**src/rtl/insn_sequencer.sv**
```systemverilog
// Instruction sequencer: fetches 32-bit words from memory, runs control flow locally
// (end/jump/call/return/loop) and forwards all other instructions to the compute unit.
module insn_sequencer #(
   parameter int unsigned STACK_DEPTH = 4
) (
   input  logic        clock,
   input  logic        reset,
   input  logic        start,
   input  logic [15:0] addr,
   output logic        busy,
   output logic        smem_valid,
   input  logic        smem_ready,
   output logic [15:0] smem_addr,
   input  logic [31:0] smem_data,
   output logic        comp_valid,
   input  logic        comp_ready,
   output logic [31:0] comp_insn
);

   localparam int unsigned SP_W    = (STACK_DEPTH > 1) ? $clog2(STACK_DEPTH) : 1;
   localparam int unsigned DEPTH_W = $clog2(STACK_DEPTH + 1);
   localparam logic [DEPTH_W-1:0] DEPTH_MAX = DEPTH_W'(STACK_DEPTH);

   localparam logic [5:0] OP_END    = 6'h00;
   localparam logic [5:0] OP_JUMP   = 6'h01;
   localparam logic [5:0] OP_CALL   = 6'h02;
   localparam logic [5:0] OP_RETURN = 6'h03;
   localparam logic [5:0] OP_LOOP   = 6'h04;

   typedef enum logic [1:0] {ST_IDLE, ST_FETCH, ST_DECODE, ST_ISSUE} state_t;

   state_t              state_q, state_d;
   logic [15:0]         pc_q, pc_d;
   logic [31:0]         insn_q, insn_d;
   logic [SP_W-1:0]     sp_q, sp_d;
   logic [DEPTH_W-1:0]  depth_q, depth_d;
   logic                loop_active_q, loop_active_d;
   logic [9:0]          loop_cnt_q, loop_cnt_d;
   logic [15:0]         stack_q [STACK_DEPTH];
   logic [15:0]         stack_d [STACK_DEPTH];
   logic                busy_q, busy_d;
   logic                smem_valid_q, smem_valid_d;
   logic [15:0]         smem_addr_q, smem_addr_d;
   logic                comp_valid_q, comp_valid_d;
   logic [31:0]         comp_insn_q, comp_insn_d;

   logic [5:0]          opcode;
   logic [15:0]         target;
   logic [9:0]          count;
   logic [15:0]         pc_next;
   logic [SP_W-1:0]     sp_prev;

   assign opcode  = insn_q[31:26];
   assign count   = insn_q[25:16];
   assign target  = insn_q[15:0];
   assign pc_next = pc_q + 16'd2;
   assign sp_prev = sp_q - SP_W'(1);

   always_comb begin
      state_d       = state_q;
      pc_d          = pc_q;
      insn_d        = insn_q;
      sp_d          = sp_q;
      depth_d       = depth_q;
      loop_active_d = loop_active_q;
      loop_cnt_d    = loop_cnt_q;
      stack_d       = stack_q;

      case (state_q)
         ST_IDLE: begin
            if (start) begin
               pc_d          = addr;
               loop_active_d = 1'b0;
               loop_cnt_d    = '0;
               sp_d          = '0;
               depth_d       = '0;
               state_d       = ST_FETCH;
            end
         end
         ST_FETCH: begin
            if (smem_ready) begin
               insn_d  = smem_data;
               state_d = ST_DECODE;
            end
         end
         ST_DECODE: begin
            case (opcode)
               OP_END: state_d = ST_IDLE;
               OP_JUMP: begin
                  pc_d    = target;
                  state_d = ST_FETCH;
               end
               OP_CALL: begin
                  // The stack is circular; depth saturates so overflow silently drops the oldest entry.
                  stack_d[sp_q] = pc_next;
                  sp_d          = sp_q + SP_W'(1);
                  if (depth_q != DEPTH_MAX) depth_d = depth_q + DEPTH_W'(1);
                  pc_d          = target;
                  state_d       = ST_FETCH;
               end
               OP_RETURN: begin
                  if (depth_q == '0) begin
                     state_d = ST_IDLE;
                  end else begin
                     pc_d    = stack_q[sp_prev];
                     sp_d    = sp_prev;
                     depth_d = depth_q - DEPTH_W'(1);
                     state_d = ST_FETCH;
                  end
               end
               OP_LOOP: begin
                  state_d = ST_FETCH;
                  if (!loop_active_q) begin
                     if (count == '0) begin
                        pc_d = pc_next;
                     end else begin
                        loop_active_d = 1'b1;
                        loop_cnt_d    = count - 10'd1;
                        pc_d          = target;
                     end
                  end else if (loop_cnt_q == '0) begin
                     loop_active_d = 1'b0;
                     pc_d          = pc_next;
                  end else begin
                     loop_cnt_d = loop_cnt_q - 10'd1;
                     pc_d       = target;
                  end
               end
               default: state_d = ST_ISSUE;
            endcase
         end
         ST_ISSUE: begin
            if (comp_ready) begin
               pc_d    = pc_next;
               state_d = ST_FETCH;
            end
         end
         default: state_d = ST_IDLE;
      endcase
   end

   // Outputs are registered from the next-state view so they align with the state they describe.
   always_comb begin
      busy_d       = (state_d != ST_IDLE);
      smem_valid_d = (state_d == ST_FETCH);
      smem_addr_d  = (state_d == ST_FETCH) ? pc_d : smem_addr_q;
      comp_valid_d = (state_d == ST_ISSUE);
      comp_insn_d  = (state_d == ST_ISSUE) ? insn_q : comp_insn_q;
   end

   always_ff @(posedge clock) begin
      if (reset) begin
         state_q       <= ST_IDLE;
         pc_q          <= '0;
         insn_q        <= '0;
         sp_q          <= '0;
         depth_q       <= '0;
         loop_active_q <= 1'b0;
         loop_cnt_q    <= '0;
         stack_q       <= '{default: '0};
         busy_q        <= 1'b0;
         smem_valid_q  <= 1'b0;
         smem_addr_q   <= '0;
         comp_valid_q  <= 1'b0;
         comp_insn_q   <= '0;
      end else begin
         state_q       <= state_d;
         pc_q          <= pc_d;
         insn_q        <= insn_d;
         sp_q          <= sp_d;
         depth_q       <= depth_d;
         loop_active_q <= loop_active_d;
         loop_cnt_q    <= loop_cnt_d;
         stack_q       <= stack_d;
         busy_q        <= busy_d;
         smem_valid_q  <= smem_valid_d;
         smem_addr_q   <= smem_addr_d;
         comp_valid_q  <= comp_valid_d;
         comp_insn_q   <= comp_insn_d;
      end
   end

   assign busy       = busy_q;
   assign smem_valid = smem_valid_q;
   assign smem_addr  = smem_addr_q;
   assign comp_valid = comp_valid_q;
   assign comp_insn  = comp_insn_q;

endmodule

```
**config.mk**
```make
export PLATFORM = ihp-sg13g2
export DESIGN_NAME = insn_sequencer
export DESIGN_NICKNAME = d
export VERILOG_FILES = /design/src/rtl/insn_sequencer.sv
export SDC_FILE = /design/constraint.sdc
export NUM_CORES = 1
export LEC_CHECK = 0
export ABC_AREA = 1
export BUFFER_PORTS_ARGS = -buffer_cell sg13g2_buf_2
export CORE_ASPECT_RATIO = 0.75
export CORE_MARGIN = 20
export CORE_UTILIZATION = 37
export DETAILED_ROUTE_END_ITERATION = 7
export PLACE_DENSITY = 0.58
export SLEW_MARGIN = 40
export SYNTH_ARGS = -nofsm -noshare
export SYNTH_HDL_FRONTEND = slang
export SYNTH_SLANG_ARGS = --single-unit
```
**constraint.sdc**
```tcl
create_clock -name clock -period 3.2 [get_ports clock]
set_input_delay 0.48 -clock clock [delete_from_list [all_inputs] [get_ports clock]]
set_output_delay 0.48 -clock clock [all_outputs]
set_load 0.02 [all_outputs]
```
==> metrics.cfg, run 1 <==
[run_status]
status = finished with violations
violations = max-fanout violations

[setup_path]
crit_family = simple AND/OR/NAND/NOR gates
crit_slowest_cell = o21ai_1
crit_buf_inv = 3
crit_path_end_kind = register
critPathLaunchType = register
regToRegStartpoint = loop_active_q
path_max_fanout = 7
worstPathArrival_ns = 2.62
crit_type = reg2reg
required_ns = 3.44
r2r_slack_ns = 0.82
worstPathCellList = inv_8, buf_1, nand2_1, nand2_1, nor2_2, nand4_1, nor3_2, nand4_1, o21ai_1, inv_4, nor2_2, nor2_1, o21ai_1, nor2_1, nor2_1
cpMostUsedCell = nor2_1
reg2regPathDepth = 15
r2r_end = smem_addr[13]
critPathMaxStageDelay_ns = 0.44

[power]
p_leak_uw = 1.45
power_density_nw_per_um2 = 302
ir_worst_vdd_mv = 7.05

[cts]
ctsRootBufferMaster = buf_8
numCtsBuffers = 49
holdBufCountCts = 0
clockBufferDepth = 3
path_clk_slew_ns = 0.03
insertion_delay_ns = 0.37
numClockSinks = 181
cts_setup_buffers = 0
cts_resized = 0
cts_max_level = 5
cts_tree = built

[synth]
yosys.area.top_type = dfrbpq_1
ys_seq_area_share_pct = 55.8
yosysUniqueCellTypes = 31
synth_area_um2 = 15900
synthTopCellsByCount = o21ai_1, dfrbpq_1, a21oi_1, inv_1, nand2_1
syn_avg_cell_area_um2 = 16.0
ys.flop_type = dfrbpq_1
synth.area.top_cells = dfrbpq_1, o21ai_1, a21oi_1
ys_ff_latch = 181
synth_cells = 992
yosys_warnings = 1
yosysTopAreaCellShare_pct = 55.8
yosysMostFrequentCell = o21ai_1

[sta]
skew_ns = 0.00525
timing.fmax_mhz = 420
setup_tns_ns = 0
drv_fanout = 1
setup_viol = 0
rsz0062_at_grt = false
fin_crit_sh_pct = 74.4
whs_ns = 0.282
slew_violations = 0
slew_headroom_pct = 78.9
finalCriticalPeriod_ns = 2.38
tightest_slew_ns = 0.529
finalHoldViolations = 0

[route]
vias = 7584
wl_metal2_um = 16700
dr_wl_metal4_um = 499
postRouteAntennaNets = 0
drt-wirelength-per-cell_um = 25.1
routed_via_density = 5.60
highest_layer = Metal4
dr_wl_metal3_um = 16800
drt_first_pass_iters = 4
wl_um = 34000
drtIter0Drc = 262
drcViolationCount = 0

[global_route]
antenna_found_initial = 0
track_usage_pct = 7.38
grt_overflow = 0
grt_first_pass_wirelength_um = 52800
grt_max_degree = 17
grt_pass1_vias = 7998

[die]
core_area_um2 = 41600
die-area_um2 = 61300
die_y_um = 220
core.rowCount = 46
taps = 0
num_io_pins = 104
fp.dieW_um = 279
start_util_pct = 38.3

[run]
maxCapViolations = 0

[final_layout]
syn2layout_area_growth_pct = 23.9
nets = 1398
layout-drive-gt1-share_pct = 12.3
num_antenna_cells = 0
nFillCells = 2511
final_util_pct = 47.4
design_area_um2 = 19700

[worst_hold_path]
min_from = reset
hp-class = in2reg
hold_depth = 2
holdPathEnd = state_q[1]

[place]
dp_hpwl_um = 27100
gp_congestion = 0.511
place_area_um2 = 18100
io_buffers = 103

==> stage by stage <==
stage / power, uW / cells / setup slack [ns]
5_1_grt: 6150 / 1354 / 0.544
6_report: 5950 / 1354 / 0.818
4_1_cts: 5990 / 1354 / 0.797
3_3_place_gp: 3740 / 1294 / 0.878
3_5_place_dp: 3740 / 1294 / 0.828
2_1_floorplan: 3570 / 1172 / 1.41
==> state kept, by name, indices dropped and copies added (netlist names), 2 cells and up <==
register / cells
comp_insn: 32
loop_cnt_q: 10
state_q: 2
sp_q: 2
smem_addr: 16
insn_q: 32
depth_q: 3
stack_q: 64
pc_q: 16
==> metal layers <==
metal	vias up	track usage (%)
Metal3	79	13.3
Metal2	3423	16.3
Metal1	4082	-
Metal4	0	0.0842
Metal5	-	0
==> placed cells by master (no fill, tap or decap) <==
cell type,n
nor2b_1,8
xor2_1,4
buf_2,106
buf_8,33
buf_16,16
a221oi_1,8
nand3b_1,2
nor4_1,1
nand2_2,3
nand4_1,5
and3_1,2
dfrbpq_1,181
nor2_1,75
nand2b_1,5
a21o_1,2
xnor2_1,12
inv_4,1
inv_1,105
a21oi_1,173
o21ai_1,182
tiehi,181
nor3_2,2
a22oi_1,48
nor3_1,10
and2_1,7
nand3_1,12
buf_1,85
nor2_2,4
inv_8,1
nand2_1,80
==> kinds of logic after synthesis <==
group / synth area share, %
AND/OR/NAND/NOR: 10.9
AO/OA/AOI/OAI: 24.4
buffers and inverters: 7.44
XOR/XNOR: 1.46
flip-flops: 55.8
other: 0.0456
==> report_power, final <==
| part | total, uW | switching, uW | internal [uW] |
|---|---|---|---|
| sequential | 3250 | 45.0 | 3200 |
| clock | 2230 | 738 | 1490 |
| combinational | 467 | 325 | 142 |
==> worst max path at each step <==
stage	startpoint	depth (start not counted)	slack, ns	end
after floorplan	loop_active_q	14	1.41	pc_q[12]
after global placement	loop_active_q	15	0.88	smem_addr[12]
after detailed placement	loop_active_q	15	0.83	smem_addr[12]
after CTS	loop_active_q	15	0.80	smem_addr[13]
after global routing	loop_active_q	15	0.54	smem_addr[13]
final	loop_active_q	15	0.82	smem_addr[13]
==> layout make-up <==
type,instances,area (um^2),share of cell area (%)
Sequential cell,181,8870,45.0
Multi-Input combinational cell,645,5850,29.7
Timing Repair Buffer,191,1580,8.01
Clock buffer,49,1500,7.63
Tie cell,181,1310,6.66
Inverter,96,541,2.74
Clock inverter,11,59.9,0.304
Note: power is estimated with default switching activity, not from simulation.
==> run 2, diff against run 1 <==
--- a/config.mk
+++ b/config.mk
@@ -5,13 +5,13 @@
 export SDC_FILE = /design/constraint.sdc
 export NUM_CORES = 1
 export LEC_CHECK = 0
-export ABC_AREA = 1
+export ABC_AREA = 0
 export BUFFER_PORTS_ARGS = -buffer_cell sg13g2_buf_2
 export CORE_ASPECT_RATIO = 0.75
 export CORE_MARGIN = 20
 export CORE_UTILIZATION = 37
 export DETAILED_ROUTE_END_ITERATION = 7
-export PLACE_DENSITY = 0.58
+export PLACE_DENSITY = 0.6
 export SLEW_MARGIN = 40
 export SYNTH_ARGS = -nofsm -noshare
 export SYNTH_HDL_FRONTEND = slang
==> constraint.sdc (replaced) <==
create_clock -name clock -period 1.95 [get_ports clock]
set_input_delay 0.2925 -clock clock [delete_from_list [all_inputs] [get_ports clock]]
set_output_delay 0.2925 -clock clock [all_outputs]
set_load 0.02 [all_outputs]
==> run 2 against run 1 <==
The run still ends with max-fanout violations unresolved. Combinational power up 31%. Cell count up 1.6%. Cell area up 4.6%. Sequential share of layout area down 2.0 points. Die area up 4.7%. Critical endpoint unchanged.
==> metrics.cfg, run 2 <==
[run_status]
status = finished with violations
violations = max-fanout violations

[global_route]
grt_pass1_vias = 8373
track_usage_pct = 7.72
grt_overflow = 0
grt_max_degree = 17
antenna_found_initial = 0
grt_first_pass_wirelength_um = 57700

[place]
place_area_um2 = 19000
gp_congestion = 0.511
io_buffers = 103
place_ws_ns = 0.156
dp_hpwl_um = 29700

[setup_path]
critPathLaunchType = register
r2r_end = smem_addr[13]
regToRegStartpoint = loop_active_q
required_ns = 2.20
crit_path_end_kind = register
r2r_slack_ns = 0.12
crit_family = compound AO/OA/AOI/OAI gates
reg2regPathDepth = 8
worstPathCellList = buf_1, mux2_1, nor2_1, a21oi_2, or2_1, buf_1, a221oi_1, a21oi_1
crit_slowest_cell = dfrbpq_1
cpMostUsedCell = buf_1
crit_type = reg2reg
crit_buf_inv = 2
path_max_fanout = 8
worstPathArrival_ns = 2.08
critPathMaxStageDelay_ns = 0.24

[final_layout]
layout-drive-gt1-share_pct = 12.9
largest_reg_flops = 64
nets = 1419
regMostFlops = stack_q
syn2layout_area_growth_pct = 22.8
seqCellArea_um2 = 8870
nFillCells = 2690
design_area_um2 = 20600
num_antenna_cells = 0
multi_input_area_um2 = 7050
layout_common_cells = dfrbpq_1, tiehi, nand2_1, nor2_1, buf_2

[synth]
synthTopCellsByCount = dfrbpq_1, nand2_1, nor2_1, a21oi_1, buf_1
yosys_warnings = 1
synth_cells = 1015
synth_area_um2 = 16800
ys_seq_area_share_pct = 52.8
ys_ff_latch = 181
ys.flop_type = dfrbpq_1
syn_avg_cell_area_um2 = 16.5
yosysTopAreaCellShare_pct = 52.8
synth.area.top_cells = dfrbpq_1, nand2_1, nor2_1
yosysMostFrequentCell = dfrbpq_1
yosys.area.top_type = dfrbpq_1
yosysUniqueCellTypes = 37

[route]
wl_um = 37600
vias = 7735
drt-wirelength-per-cell_um = 27.4
drt_first_pass_iters = 6
dr_wl_metal4_um = 353
routed_via_density = 5.63
wl_metal2_um = 18100
dr_wl_metal3_um = 19100
postRouteAntennaNets = 0
drtIter0Drc = 279
drcViolationCount = 0

[power]
combPwrFrac_pct = 6.4
net-switching-power_uw = 1670
p_int_uw = 7850
switching_share_pct = 17.6
p_leak_uw = 1.59
finalPower_uw = 9520
p_clk_share_pct = 38.6
ir_worst_vdd_mv = 9.86
power_density_nw_per_um2 = 462
pwr-share-seq_pct = 55.0

[cts]
numCtsBuffers = 49
path_clk_slew_ns = 0.03
cts_tree = built
insertion_delay_ns = 0.37
cts_resized = 0
holdBufCountCts = 0
clockBufferDepth = 3
cts_max_level = 5
cts_setup_buffers = 0
numClockSinks = 181
ctsRootBufferMaster = buf_8

[worst_hold_path]
hp-class = in2reg
min_from = smem_data[27]
hold_depth = 3
holdPathEnd = insn_q[27]

[sta]
setup_viol = 0
finalHoldViolations = 0
skew_ns = 0.00434
tightest_slew_ns = 0.398
timing.fmax_mhz = 546
setup_tns_ns = 0
slew_headroom_pct = 84.1
slew_violations = 0
postLayoutSetupSlackWorst_ns = 0.119
drv_fanout = 1
rsz0062_at_grt = false
fin_crit_sh_pct = 93.9
finalCriticalPeriod_ns = 1.83

[die]
core_area_um2 = 44600
taps = 0
fp.dieW_um = 286
core.rowCount = 48
num_io_pins = 104
start_util_pct = 37.7
die-area_um2 = 64200
die_y_um = 224

[run]
maxCapViolations = 0

==> run 2: cell families after synthesis <==
family	Yosys count	share of synthesized area [%]
buffers and inverters	100	5.17
and+or+nand+nor	486	23.5
muxes	23	4.39
AOI/OAI and AO/OA	194	11.5
DFF	181	52.8
xor gates and xnor gates	30	2.59
other	1	0.0432
==> run 2: worst max-delay path by stage <==
| stage | start | to | depth (start not counted) |
|---|---|---|---|
| floorplan | loop_active_q | smem_addr[7] | 10 |
| global placement | loop_active_q | smem_addr[12] | 9 |
| detailed placement | loop_active_q | smem_addr[12] | 9 |
| CTS | loop_active_q | smem_addr[12] | 9 |
| global route | loop_active_q | smem_addr[12] | 9 |
| finish | loop_active_q | smem_addr[13] | 8 |
==> run 2: routing by layer <==
layer | part of all wire [%] | GRT usage [%] | up-vias
Metal5 | 0 | 0 | -
Metal4 | 0.94 | 0 | 0
Metal3 | 51 | 14.5 | 86
Metal2 | 48 | 16.6 | 3516
Metal1 | - | - | 4133
==> run 2: through the flow <==
| step | hold WS [ns] | cells | utilization (%) |
|---|---|---|---|
| CTS | 0.0675 | 1375 | 46.2 |
| floorplan | 0.277 | 1195 | - |
| detailed placement | 0.291 | 1315 | 42.7 |
| finish | 0.0920 | 1375 | 46.2 |
| global placement | 0.287 | 1315 | 42.7 |
| global route | 0.0603 | 1375 | 46.2 |
==> run 2: area by class of cell <==
type | instances | area share [%]
Timing Repair Buffer | 209 | 8.53
Clock buffer | 49 | 7.30
Tie cell | 181 | 6.37
Inverter | 11 | 0.290
Multi-Input combinational cell | 733 | 34.2
Clock inverter | 11 | 0.290
Sequential cell | 181 | 43.0
==> run 2: tightest hold or removal path: stages <==
cell and delay, ns:
buf_2 0.06, nand2_1 0.03, a21oi_1 0.05
==> run 2: power groups by stage <==
stage	logic (uW)	clock network, uW	registers [uW]
2_1_floorplan	414	0	5260
3_3_place_gp	601	0	5280
5_1_grt	677	3880	5240
3_5_place_dp	603	0	5280
4_1_cts	608	3710	5230
6_report	611	3680	5230
==> run 3, diff against run 2 <==
--- a/config.mk
+++ b/config.mk
@@ -9,9 +9,9 @@
 export BUFFER_PORTS_ARGS = -buffer_cell sg13g2_buf_2
 export CORE_ASPECT_RATIO = 0.75
 export CORE_MARGIN = 20
-export CORE_UTILIZATION = 37
+export CORE_UTILIZATION = 53
 export DETAILED_ROUTE_END_ITERATION = 7
-export PLACE_DENSITY = 0.6
+export PLACE_DENSITY = 0.8
 export SLEW_MARGIN = 40
 export SYNTH_ARGS = -nofsm -noshare
 export SYNTH_HDL_FRONTEND = slang
==> run 3 against run 2 <==
Clock skew grew 0.00098 ns. Non-clock buffer count shrank 2. The run still ends with max-fanout violations unresolved. Via count grew 2.9%. Largest cell class unchanged.
==> metrics.cfg, run 3 (synthesized netlist as in run 2, its figures left out) <==
[cts]
ctsRootBufferMaster = buf_8
clockBufferDepth = 3
cts_max_level = 5
cts_resized = 0
insertion_delay_ns = 0.37
path_clk_slew_ns = 0.03
holdBufCountCts = 0
cts_tree = built
cts_setup_buffers = 0
numCtsBuffers = 49
numClockSinks = 181

[power]
switching_share_pct = 17.3
pwr-share-seq_pct = 55.1
p_clk_share_pct = 38.3
net-switching-power_uw = 1640
combPwrFrac_pct = 6.5
p_int_uw = 7850
p_leak_uw = 0.762
finalPower_uw = 9500
power_density_nw_per_um2 = 461
ir_worst_vdd_mv = 8.68

[sta]
drv_fanout = 1
finalCriticalPeriod_ns = 1.83
slew_headroom_pct = 81.5
timing.fmax_mhz = 546
setup_viol = 0
slew_violations = 0
finalHoldViolations = 0
fin_crit_sh_pct = 93.9
skew_ns = 0.00532
tightest_slew_ns = 0.464
rsz0062_at_grt = false
setup_tns_ns = 0

[die]
die_y_um = 194
core_area_um2 = 31000
fp.dieW_um = 246
num_io_pins = 104
start_util_pct = 54.2
taps = 0
die-area_um2 = 47700
core.rowCount = 40

[global_route]
grt_pass1_vias = 8112
track_usage_pct = 10.2
grt_overflow = 0
antenna_found_initial = 0
grt_first_pass_wirelength_um = 55800
grt_max_degree = 17

[worst_hold_path]
min_from = smem_data[14]
hold_depth = 3
hp-class = in2reg
holdPathEnd = insn_q[14]

[setup_path]
crit_type = reg2reg
r2r_slack_ns = 0.12
critPathLaunchType = register
regToRegStartpoint = loop_active_q
r2r_end = smem_addr[15]
reg2regPathDepth = 8
worstPathArrival_ns = 2.07
required_ns = 2.19
crit_path_end_kind = register
path_max_fanout = 8

[final_layout]
layout_common_cells = dfrbpq_1, tiehi, nand2_1, nor2_1, buf_2
layout-drive-gt1-share_pct = 12.9
finalNonFillerCells = 1373
largest_reg_flops = 64
num_antenna_cells = 0
design_area_um2 = 20600
nFillCells = 1535
regMostFlops = stack_q
syn2layout_area_growth_pct = 22.6
nets = 1417

[route]
drcViolationCount = 0
postRouteAntennaNets = 0
drtIter0Drc = 430
drt-wirelength-per-cell_um = 26.4
wl_um = 36300
routed_via_density = 5.80
drt_first_pass_iters = 5
vias = 7960

[place]
gp_congestion = 0.564
dp_hpwl_um = 27900
io_buffers = 103
place_area_um2 = 19000
dp.cells = 1313

[run]
maxCapViolations = 0

[run_status]
violations = max-fanout violations
status = finished with violations

-- run 3: layout make-up --
class	instances	area (um^2)	area share, %
repair buffers	207	1730	8.40
clock buffers	49	1500	7.31
inverters	11	59.9	0.291
tie cells	181	1310	6.38
clock inverters	11	59.9	0.291
multi-input cells	733	7050	34.2
flip-flops and latches	181	8870	43.1
-- run 3: power groups by stage --
| stage | clock network [uW] | logic [uW] | registers (uW) |
|---|---|---|---|
| floorplan | 0 | 414 | 5260 |
| CTS | 3660 | 606 | 5230 |
| global placement | 0 | 591 | 5280 |
| global route | 3820 | 674 | 5240 |
| finish | 3640 | 620 | 5240 |
| detailed placement | 0 | 600 | 5280 |
-- run 3: worst max path at each step --
| stage | slack, ns | start | depth (start not counted) | to |
|---|---|---|---|---|
| final | 0.12 | loop_active_q | 8 | smem_addr[15] |
| after global routing | 0.02 | loop_active_q | 8 | smem_addr[15] |
| after CTS | 0.14 | loop_active_q | 8 | smem_addr[15] |
| after detailed placement | 0.18 | loop_active_q | 8 | smem_addr[15] |
| after global placement | 0.28 | loop_active_q | 8 | smem_addr[13] |
| after floorplan | 0.49 | loop_active_q | 10 | smem_addr[7] |
-- run 3: per-layer routing --
layer | vias to the layer above | part of all wire [%] | wire, um | GRT usage [%]
Metal5 | - | 0 | 0 | 0
Metal4 | 0 | 2.6 | 944 | 0.199
Metal3 | 167 | 49 | 17900 | 17.8
Metal2 | 3666 | 48 | 17500 | 23.5
Metal1 | 4127 | - | - | -
-- run 3: worst max-delay path, cell delays in order (launching register included) --
cell      delay, ns
dfrbpq_1       0.23
buf_1          0.21
mux2_1         0.26
nor3_2         0.20
a21oi_2        0.10
or2_1          0.16
buf_1          0.18
a221oi_1       0.25
a21oi_1        0.11
-- run 3: through the flow --
step | worst slack (ns) | hold WS, ns | utilization, %
detailed placement | 0.177 | 0.290 | 61.4
finish | 0.119 | 0.0899 | 66.4
global placement | 0.281 | 0.287 | 61.4
floorplan | 0.489 | 0.277 | -
CTS | 0.142 | 0.0558 | 66.4
global route | 0.0158 | 0.0668 | 66.4
